`src/rtl/tsc_pkg.sv`:
```
// Shared types and defaults for the trigger-surround-cache readout.
// The window length helper keeps the derivation in one place.
package tsc_pkg;

    localparam int ADDR_W_DEF    = 5;
    localparam int DATA_W_DEF    = 8;
    localparam int PRE_TRIG_DEF  = 16;
    localparam int POST_TRIG_DEF = 15;

    typedef enum logic [2:0] {
        IDLE,
        ARMED,
        POST,
        RD_ADDR,
        RD_WAIT,
        RD_OUT,
        DONE
    } tsc_state_t;

    // Samples in the window: pre-trigger, the trigger itself, post-trigger.
    function automatic int window(input int pre, input int post);
        return pre + post + 1;
    endfunction

endpackage

```
`src/rtl/tsc_readout.sv`:
```
// Read-side sequencer of the trigger-surround cache: waits for the
// trigger, lets the post-trigger samples land, then streams the window.
module tsc_readout
    import tsc_pkg::*;
#(
    parameter int BUFFER_DEPTH = 32,
    parameter int ADDR_W       = ADDR_W_DEF,
    parameter int DATA_W       = DATA_W_DEF,
    parameter int PRE_TRIG     = PRE_TRIG_DEF,
    parameter int POST_TRIG    = POST_TRIG_DEF
) (
    input  logic              clk,
    input  logic              rst,
    input  logic              arm,
    input  logic              trig,
    input  logic [ADDR_W-1:0] trig_ptr,
    input  logic              wr_en,
    output logic [ADDR_W-1:0] buf_rd_addr,
    input  logic [DATA_W-1:0] buf_rd_dat,
    output logic              out_rdy,
    input  logic              out_req,
    output logic [DATA_W-1:0] out_dat,
    output logic              out_last,
    output logic              busy,
    output logic              done
);

    localparam int WIN = window(PRE_TRIG, POST_TRIG);
    // The window can never be longer than the buffer it is read from.
    localparam int WIN_USED = (WIN <= BUFFER_DEPTH) ? WIN : BUFFER_DEPTH;
    localparam int CNT_W = (POST_TRIG > 0) ? $clog2(POST_TRIG + 1) : 1;
    localparam logic [ADDR_W-1:0] IDX_LAST = ADDR_W'(WIN_USED - 1);
    localparam logic [ADDR_W-1:0] PRE_OFS = ADDR_W'(PRE_TRIG);
    localparam logic [CNT_W-1:0] POST_END = CNT_W'(POST_TRIG);

    tsc_state_t        state, state_n;
    logic [ADDR_W-1:0] start_ptr, start_n;
    logic [ADDR_W-1:0] rd_idx, idx_n;
    logic [CNT_W-1:0]  post_cnt, post_n, post_inc;
    logic [ADDR_W-1:0] addr_n;
    logic [DATA_W-1:0] dat_n;
    logic              rdy_n, last_n;

    assign post_inc = post_cnt + 1'b1;

    // State register plus all registered outputs and counters.
    always_ff @(posedge clk) begin
        if (rst) begin
            state       <= IDLE;
            start_ptr   <= '0;
            rd_idx      <= '0;
            post_cnt    <= '0;
            buf_rd_addr <= '0;
            out_dat     <= '0;
            out_rdy     <= 1'b0;
            out_last    <= 1'b0;
            busy        <= 1'b0;
            done        <= 1'b0;
        end else begin
            state       <= state_n;
            start_ptr   <= start_n;
            rd_idx      <= idx_n;
            post_cnt    <= post_n;
            buf_rd_addr <= addr_n;
            out_dat     <= dat_n;
            out_rdy     <= rdy_n;
            out_last    <= last_n;
            busy        <= (state_n != IDLE);
            done        <= (state_n == DONE);
        end
    end

    // Next-state and next-register values for the sequencer.
    always_comb begin
        state_n = state;
        start_n = start_ptr;
        idx_n   = rd_idx;
        post_n  = post_cnt;
        addr_n  = buf_rd_addr;
        dat_n   = out_dat;
        rdy_n   = out_rdy;
        last_n  = out_last;
        unique case (state)
            IDLE: begin
                if (arm) state_n = ARMED;
            end
            ARMED: begin
                if (trig) begin
                    start_n = trig_ptr - PRE_OFS;
                    idx_n   = '0;
                    post_n  = '0;
                    state_n = (POST_TRIG == 0) ? RD_ADDR : POST;
                end
            end
            POST: begin
                if (wr_en) begin
                    post_n = post_inc;
                    if (post_inc == POST_END) state_n = RD_ADDR;
                end
            end
            RD_ADDR: begin
                addr_n  = start_ptr + rd_idx;
                state_n = RD_WAIT;
            end
            RD_WAIT: begin
                dat_n   = buf_rd_dat;
                rdy_n   = 1'b1;
                last_n  = (rd_idx == IDX_LAST);
                state_n = RD_OUT;
            end
            RD_OUT: begin
                if (out_req) begin
                    rdy_n   = 1'b0;
                    last_n  = 1'b0;
                    idx_n   = rd_idx + 1'b1;
                    state_n = out_last ? DONE : RD_ADDR;
                end
            end
            DONE: begin
                state_n = IDLE;
            end
            default: begin
                state_n = IDLE;
            end
        endcase
    end

endmodule

```
`config.mk`:
```
export PLATFORM = asap7
export DESIGN_NAME = tsc_readout
export DESIGN_NICKNAME = d
export VERILOG_FILES = /design/src/rtl/tsc_pkg.sv /design/src/rtl/tsc_readout.sv
export SDC_FILE = /design/constraint.sdc
export NUM_CORES = 1
export LEC_CHECK = 0
export BUFFER_PORTS_ARGS = -buffer_cell BUFx2_ASAP7_75t_R
export CAP_MARGIN = 20
export CELL_PAD_IN_SITES_DETAIL_PLACEMENT = 0
export CELL_PAD_IN_SITES_GLOBAL_PLACEMENT = 1
export CORE_ASPECT_RATIO = 0.75
export CORE_MARGIN = 1
export CORE_UTILIZATION = 33
export CORNER = TC
export DETAILED_ROUTE_END_ITERATION = 7
export PLACE_DENSITY = 0.69
export SYNTH_ARGS = -nofsm -noshare
export SYNTH_HDL_FRONTEND = slang
export SYNTH_SLANG_ARGS = --single-unit
```
`constraint.sdc`:
```
# times in ps, capacitances in fF
create_clock -name clk -period 320 [get_ports clk]
set_input_delay 80 -clock clk [delete_from_list [all_inputs] [get_ports clk]]
set_output_delay 80 -clock clk [all_outputs]
set_load 5 [all_outputs]
```
* Yosys cells after proc, flatten, opt, wreduce, memory -nomap -nowiden
Cells that the tools add are included.
Operators by class: reduce and logical (&&, ||, !) cells 9, add/sub/neg operators 4, mux-type cells 16, equal/unequal tests 11
Operators with widths (count):
- two-way mux 3 bit | 6
- one-hot mux 3 bit (6 select lines) | 1
- two-way mux 5 bit | 2
- one-hot mux 5 bit (2 select lines) | 1
- == test 3 bit (second input constant) | 3
- two-way mux 4 bit | 2
- one-hot mux 4 bit (2 select lines) | 1
- == test 3 x 2 -> 1 bit (second input constant) | 2
- inequality test 2 bit (second input constant) | 3
- AND reduction 3 bit | 2
- nonzero test 2 bit | 3
- adder 5 x 1 -> 5 bit (second input constant) | 1
- adder 5 bit | 1
- == test 5 bit (second input constant) | 1
- subtractor 5 bit (second input constant) | 1
- adder 4 x 1 -> 4 bit (second input constant) | 1
- == test 4 bit (second input constant) | 1
- one-hot mux 1 bit (2 select lines) | 2
- AND reduction 2 bit | 2
- == test 3 x 1 -> 1 bit (second input constant) | 1
- zero test 3 bit | 1
- nonzero test 3 bit | 1
- two-way mux 1 bit | 1
Storage, ports and cells: output and inout port bits 17, input port bits 19, logic and storage cells 50, register bits 34

* Logic depth before layout (Yosys ltp)
Gate-level depths: netlist of run 1.
word-level depth 6, gate-level depth with buffers 7, mapped depth without buffers 6

* Worst setup path before layout of run 1
No wires, ideal clock.
kind register -> register, from register rd_idx[0], to register buf_rd_addr[3], setup time 6.8 ps, slack 59.1 ps, data required time 313.2 ps, buffers on the path 0, arrival time 254.1 ps, period minus slack after synthesis 260.9 ps, cell stages (with the launch flop) 7, path through DFFHQNx1 NOR2x1 FAx1 FAx1 XNOR2x2 XNOR2x2 OA211x2
On the way: longest elaborated chain between the ends 1
RTL lines:
- start, declared | RTL line tsc_readout.sv:38 | logic [ADDR_W-1:0] rd_idx, idx_n;
- start signal, assigned | RTL line tsc_readout.sv:62 | rd_idx <= idx_n;
- adder 5 bit | RTL line tsc_readout.sv:102 | addr_n = start_ptr + rd_idx;
- end signal, assigned | RTL line tsc_readout.sv:64 | buf_rd_addr <= addr_n;
- end, declared | RTL line tsc_readout.sv:18 | output logic [ADDR_W-1:0] buf_rd_addr,
No other way between the ends. A chain may end at the register's enable or synchronous reset.

* Worst setup path after layout of run 1
Ends and elaborated chain as after synthesis.

==> metrics.cfg, run 1 <==
[clock_network]
post-cts-setup-buffers = 0
cts.sinks = 34
cts_buffer_depth = 2
clockRootBuffer = BUFx2
postCtsResizedCells = 0
htreeDepth = 2
clk_latency_ps = 53
tritoncts = built
cts_hold_buf = 0
clk_pin_slew_ps = 34
numCtsBuffers = 5

[finish]
final_common_cell = BUFx2
multi_input_area_sq_um = 12.1
area_growth_pct = 16.3
final_nets = 244
instances_no_fill = 277
n_antenna_cell = 0
final_cell_mix = 40 x BUFx2, 34 x DFFHQNx1, 28 x INVx1, 20 x NAND2x1, 20 x OA211x2
drive_above_1_share = 0.462
seq_area_sq_um = 9.91
n_fill_cell = 393

[place]
hpwl_um = 314
gp_congestion = 0.501
io_buffers = 35
placed_cells = 270

[timing]
fin_setup_tns_ps = 0
fin_worst_skew_ps = 5.80
tightest_slew_ps = 103
max_freq_ghz = 3.72
finalCritPeriodShare = 0.841
relSlewSlack = 0.677
slew_violations = 0
finalCriticalPeriod_ps = 269
rsz0062_at_grt = no
finalSetupViolCount = 0
hold_violations = 0

[detailed_routing]
route.detailed.drc = 0
first_iter_violations = 32
wire_per_inst_um = 1.50
drt_wl_total_um = 416
vias_per_cell = 5.78
firstDrtPassIters = 2
num_vias = 1600
postRouteAntennaNets = 0

[worst_setup_path]
critical_path_class = reg2reg
critical_path_required_ps = 373
crit_fanout = 6
worstPathArrival_ps = 322
endpoint_kind = flip-flop
cp-start-kind = flip-flop
slowest_delay_ps = 75
crit_chain = NOR2x1 > FAx1 > FAx1 > XNOR2x2 > XNOR2x2 > OA211x2
cpMaxStageDelayCell = DFFHQNx1

[power_and_ir_drop]
power.density_nw_per_um2 = 8130
vdd_drop_max_mv = 1.70
p_leak_nw = 27.2

[yosys]
synth.distinct_cells = 31
ys_ff_latch = 34
yosys_warnings = 1
syn-cell-area_sq_um = 24.6
syn_avg_cell_area_sq_um = 0.132
yosysSeqAreaShare = 0.404
synth.largest_area_cell = DFFHQNx1
synth_nets = 207
syn_inst = 186
synthTopCellsByArea = DFFHQNx1 40%, OA211x2 9.5%, NAND2x1 7.1%
yosysTopAreaCellShare = 0.404

[global_route]
track_usage = 0.0492
overflow = 0
grt_max_degree = 22
grt_pass1_wl_um = 698
grt_pass1_vias = 1524

[floorplan]
io_pins = 36
core_area_sq_um = 72.4
num_rows = 27
die_h_um = 9.47
start_util = 0.339
chipWidth_um = 12.0
die-area_sq_um = 113

[worst_hold_path]
hold_path_class = in2reg

[run]
cap_violations = 0

[run_status]
status = finished, final reports clean

-- area by class of cell --
cell class,instances,area share
multi-input cells,112,0.425
flip-flops and latches,34,0.347
repair buffers,40,0.105
well taps,54,0.0551
inverters,30,0.0485
clock buffers,6,0.0168
clock inverters,1,0.00255
-- cell families (layout without fill, tap and decap cells) --
logic type | Yosys count | after routing | share of synthesized area
simple gates | 58 | 58 | 0.214
compound gates | 40 | 40 | 0.188
buf+inv | 40 | 77 | 0.102
flops | 34 | 34 | 0.404
xor+xnor | 10 | 10 | 0.0653
fa+ha+maj | 4 | 4 | 0.0273
-- routing by layer --
| metal | track usage | up-vias | wire (um) |
|---|---|---|---|
| M7 | 0 | - | 0 |
| M6 | 0 | 0 | 0 |
| M5 | 0.0203 | 0 | 15 |
| M4 | 0.0233 | 22 | 36 |
| M3 | 0.0748 | 59 | 164 |
| M2 | 0.126 | 843 | 199 |
| M1 | - | 676 | - |
-- path summary, 6_finish.rpt --
check                         startpoint                          end  slack [ps]  cells after the start
hold / removal                       rst         out_rdy$_SDFFE_PP0P_          47                      2
setup reg to reg  rd_idx[0]$_SDFFE_PP0P_  buf_rd_addr[3]$_SDFFE_PP0P_          51                      6
setup / recovery  rd_idx[0]$_SDFFE_PP0P_  buf_rd_addr[3]$_SDFFE_PP0P_          51                      6
hold reg to reg     out_rdy$_SDFFE_PP0P_         out_rdy$_SDFFE_PP0P_          66                      2
-- critical path, delay by kind of cell, from the launching register on --
family                   cells  cell delay, ps
AO/OA/AOI/OAI                1              30
AND/OR/NAND/NOR              1              25
adder cells (fa/ha/maj)      2              70
flip-flops                   1              75
XOR/XNOR                     2              69
-- per-stage QoR --
stage          setup slack, ps  cell area [sq um]   util  power (mW)  hold slack [ps]
3_3_place_gp              55.5               28.0  0.387       0.173             66.2
3_5_place_dp              51.2               28.0  0.387       0.173             67.0
4_1_cts                   49.7               28.6  0.394       0.235             46.3
5_1_grt                   42.8               28.6  0.394       0.240             45.2
6_report                  50.9               28.6  0.394       0.232             47.1
2_1_floorplan             59.1               24.6      -       0.166             64.3
-- power by group --
group          switching [mW]  total, mW  internal (mW)  leakage [nW]
clock network          0.0425     0.0654         0.0229         0.554
registers             0.00357      0.134          0.131          7.48
logic                  0.0167     0.0328         0.0161          19.1
-- cell usage after synthesis --
library cell and n:
AND3x1 5, OA21x2 5, OR3x1 7, INVx5 1, FAx1 2, BUFx6f 5
OR3x2 1, AO22x1 1, MAJx2 2, OR2x2 5, AO21x1 7, XOR2x2 4
INVx1 28, AOI221x1 1, AOI211x1 2, INVx2 1, BUFx3 2, XNOR2x2 6
OR4x1 1, OR4x2 1, DFFHQNx1 34, AND5x1 1, BUFx2 3, NAND2x1 20
AND3x2 1, OA211x2 20, AOI21x1 4, AND4x2 1, AND2x2 7, NOR2x1 7
AND2x4 1
-- registers in the layout (all words and copies together) (netlist names), 3 cells and up --
register     flops
rd_idx           5
state            3
out_dat          8
start_ptr        5
buf_rd_addr      5
post_cnt         4
Note: power is estimated with default switching activity, not from simulation.
==> run 2, diff against run 1 <==
--- a/config.mk
+++ b/config.mk
@@ -14,7 +14,7 @@
 export CORE_UTILIZATION = 33
 export CORNER = TC
 export DETAILED_ROUTE_END_ITERATION = 7
-export PLACE_DENSITY = 0.69
+export PLACE_DENSITY = 0.72
 export SYNTH_ARGS = -nofsm -noshare
 export SYNTH_HDL_FRONTEND = slang
 export SYNTH_SLANG_ARGS = --single-unit
==> constraint.sdc (replaced) <==
# times in ps, capacitances in fF
create_clock -name clk -period 240 [get_ports clk]
set_input_delay 60 -clock clk [delete_from_list [all_inputs] [get_ports clk]]
set_output_delay 60 -clock clk [all_outputs]
set_load 5 [all_outputs]
==> run 2 against run 1 <==
  * Clock power grew 33%
  * Final cell count is 6.9% higher
  * Largest cell class unchanged
  * Clock-buffer cell count grew 1
  * Final area grew 5.8%
  * The run now ends with negative setup slack unresolved
  * Critical endpoint unchanged
  * Core utilization is 2.3 points higher
  * Non-clock buffer count up 18
  * Sequential share of layout area shrank 1.8 points
==> metrics.cfg, run 2 (synthesis gave the netlist of run 1 again) <==
[run_status]
status = finished with violations
violations = negative setup slack

[timing]
fin_worst_skew_ps = 5.54
slew_violations = 0
layout_setup_ws_ps = -9.46
hold_violations = 0
relSlewSlack = 0.719
rsz0062_at_grt = yes
finalCriticalPeriod_ps = 249
finalSetupViolCount = 2
finalCritPeriodShare = 1.04
tightest_slew_ps = 89.8
max_freq_ghz = 4.01

[worst_setup_path]
crit_start = rd_idx[0]$_SDFFE_PP0P_
rr_startpoint = rd_idx[0]$_SDFFE_PP0P_
critical_path_required_ps = 293
critical_path_class = reg2reg
r2r_cells = 6
r2r_end = buf_rd_addr[3]$_SDFFE_PP0P_
endpoint_kind = flip-flop
regToRegSetupSlack_ps = -9
crit_fanout = 2
worstPathArrival_ps = 302
cp-start-kind = flip-flop

[global_route]
grt_pass1_vias = 1598
track_usage = 0.0492
overflow = 0
grt_pass1_wl_um = 702
grt_max_degree = 22

[clock_network]
clockRootBuffer = BUFx2
clk_latency_ps = 52
clk_pin_slew_ps = 33
tritoncts = built
numCtsBuffers = 5
cts_buffer_depth = 2
htreeDepth = 2
cts.sinks = 34
cts_hold_buf = 0

[worst_hold_path]
hold_end = out_rdy$_SDFFE_PP0P_
hold_start = rst
hold_path_class = in2reg
min_path_cells = 2

[power_and_ir_drop]
vdd_drop_max_mv = 3.52
power.density_nw_per_um2 = 10500
p_leak_nw = 30.4

[place]
hpwl_um = 316
post-place-ws_ps = -13.5
gp_congestion = 0.497
io_buffers = 35

[finish]
area_growth_pct = 23.0
n_fill_cell = 389
largest-register = out_dat
largest_reg_flops = 8
drive_above_1_share = 0.521
n_antenna_cell = 0
final_cell_mix = 42 x BUFx2, 32 x DFFHQNx1, 27 x INVx1, 23 x BUFx3
finish.utilization = 0.417
final_common_cell = BUFx2
final_nets = 262

[floorplan]
start_util = 0.339
core_area_sq_um = 72.4
io_pins = 36
num_rows = 27
chipWidth_um = 12.0
die-area_sq_um = 113
die_h_um = 9.47

[detailed_routing]
num_vias = 1666
first_iter_violations = 16
route.detailed.drc = 0
firstDrtPassIters = 2
drt_wl_total_um = 422
wire_per_inst_um = 1.43
vias_per_cell = 5.63
postRouteAntennaNets = 0

[run]
cap_violations = 0

run 2: changes by cell type in the layout (fill, tap and decap cells not counted), moves of 2 or more:
| cell | delta |
|---|---|
| BUFx2 | +2 |
| BUFx3 | +18 |
| DFFHQNx2 | +2 |
| DFFHQNx1 | -2 |
run 2: how the worst max path moves through the flow:
stage	depth (start not counted)	to	slack, ps
floorplan	6	buf_rd_addr[3]$_SDFFE_PP0P_	-21
global placement	6	buf_rd_addr[3]$_SDFFE_PP0P_	-11
detailed placement	6	buf_rd_addr[3]$_SDFFE_PP0P_	-14
CTS	6	buf_rd_addr[3]$_SDFFE_PP0P_	-11
global route	6	buf_rd_addr[3]$_SDFFE_PP0P_	-17
finish	6	buf_rd_addr[3]$_SDFFE_PP0P_	-9
run 2: final cells by class:
type / count / area [sq um] / share of cell area
Timing Repair Buffer: 58 / 4.56 / 0.151
Multi-Input combinational cell: 112 / 12.2 / 0.402
Tap cell: 54 / 1.57 / 0.0521
Inverter: 30 / 1.40 / 0.0463
Clock inverter: 1 / 0.0729 / 0.00241
Sequential cell: 34 / 9.94 / 0.329
Clock buffer: 7 / 0.510 / 0.0169
run 2: report_power, final:
group / switching [mW] / internal [mW] / total (mW) / leakage, nW
combinational: 0.0237 / 0.0268 / 0.0506 / 22.3
sequential: 0.00462 / 0.174 / 0.179 / 7.59
clock: 0.0561 / 0.0311 / 0.0872 / 0.554
total: 0.0845 / 0.232 / 0.317 / 30.4
run 2: through the flow:
step | area, sq um | TNS [ps] | hold WS (ps) | std cells | power (mW)
2_1_floorplan | 24.6 | -33.6 | 64.3 | 186 | 0.221
3_3_place_gp | 29.3 | -17.3 | 66.5 | 285 | 0.235
3_5_place_dp | 29.3 | -22.5 | 66.5 | 285 | 0.235
4_1_cts | 30.2 | -14.1 | 28.0 | 296 | 0.320
5_1_grt | 30.2 | -27.9 | 26.3 | 296 | 0.327
6_report | 30.2 | -12.7 | 28.8 | 296 | 0.317
run 2: layer usage:
layer | track usage | vias to the layer above | wire length, um
M1 | - | 713 | -
M2 | 0.117 | 878 | 200
M3 | 0.0829 | 55 | 166
M4 | 0.0255 | 20 | 41
M5 | 0.0170 | 0 | 14
M6 | 0 | 0 | 0
M7 | 0 | - | 0
run 2: repair_timing:
| item | CTS | global route |
|---|---|---|
| setup buffers | 3 | 0 |
| pin swaps | 0 | 4 |
| gates resized for setup | 3 | 1 |
| endpoints found under the setup margin | 6 | 6 |
run 2: critical path, stage by stage, from the launching register on:
cell	delay (ps)
DFFHQNx1	62
NOR2x1	19
FAx1	38
FAx1	31
XNOR2x2	36
XNOR2x2	34
OA211x2	30
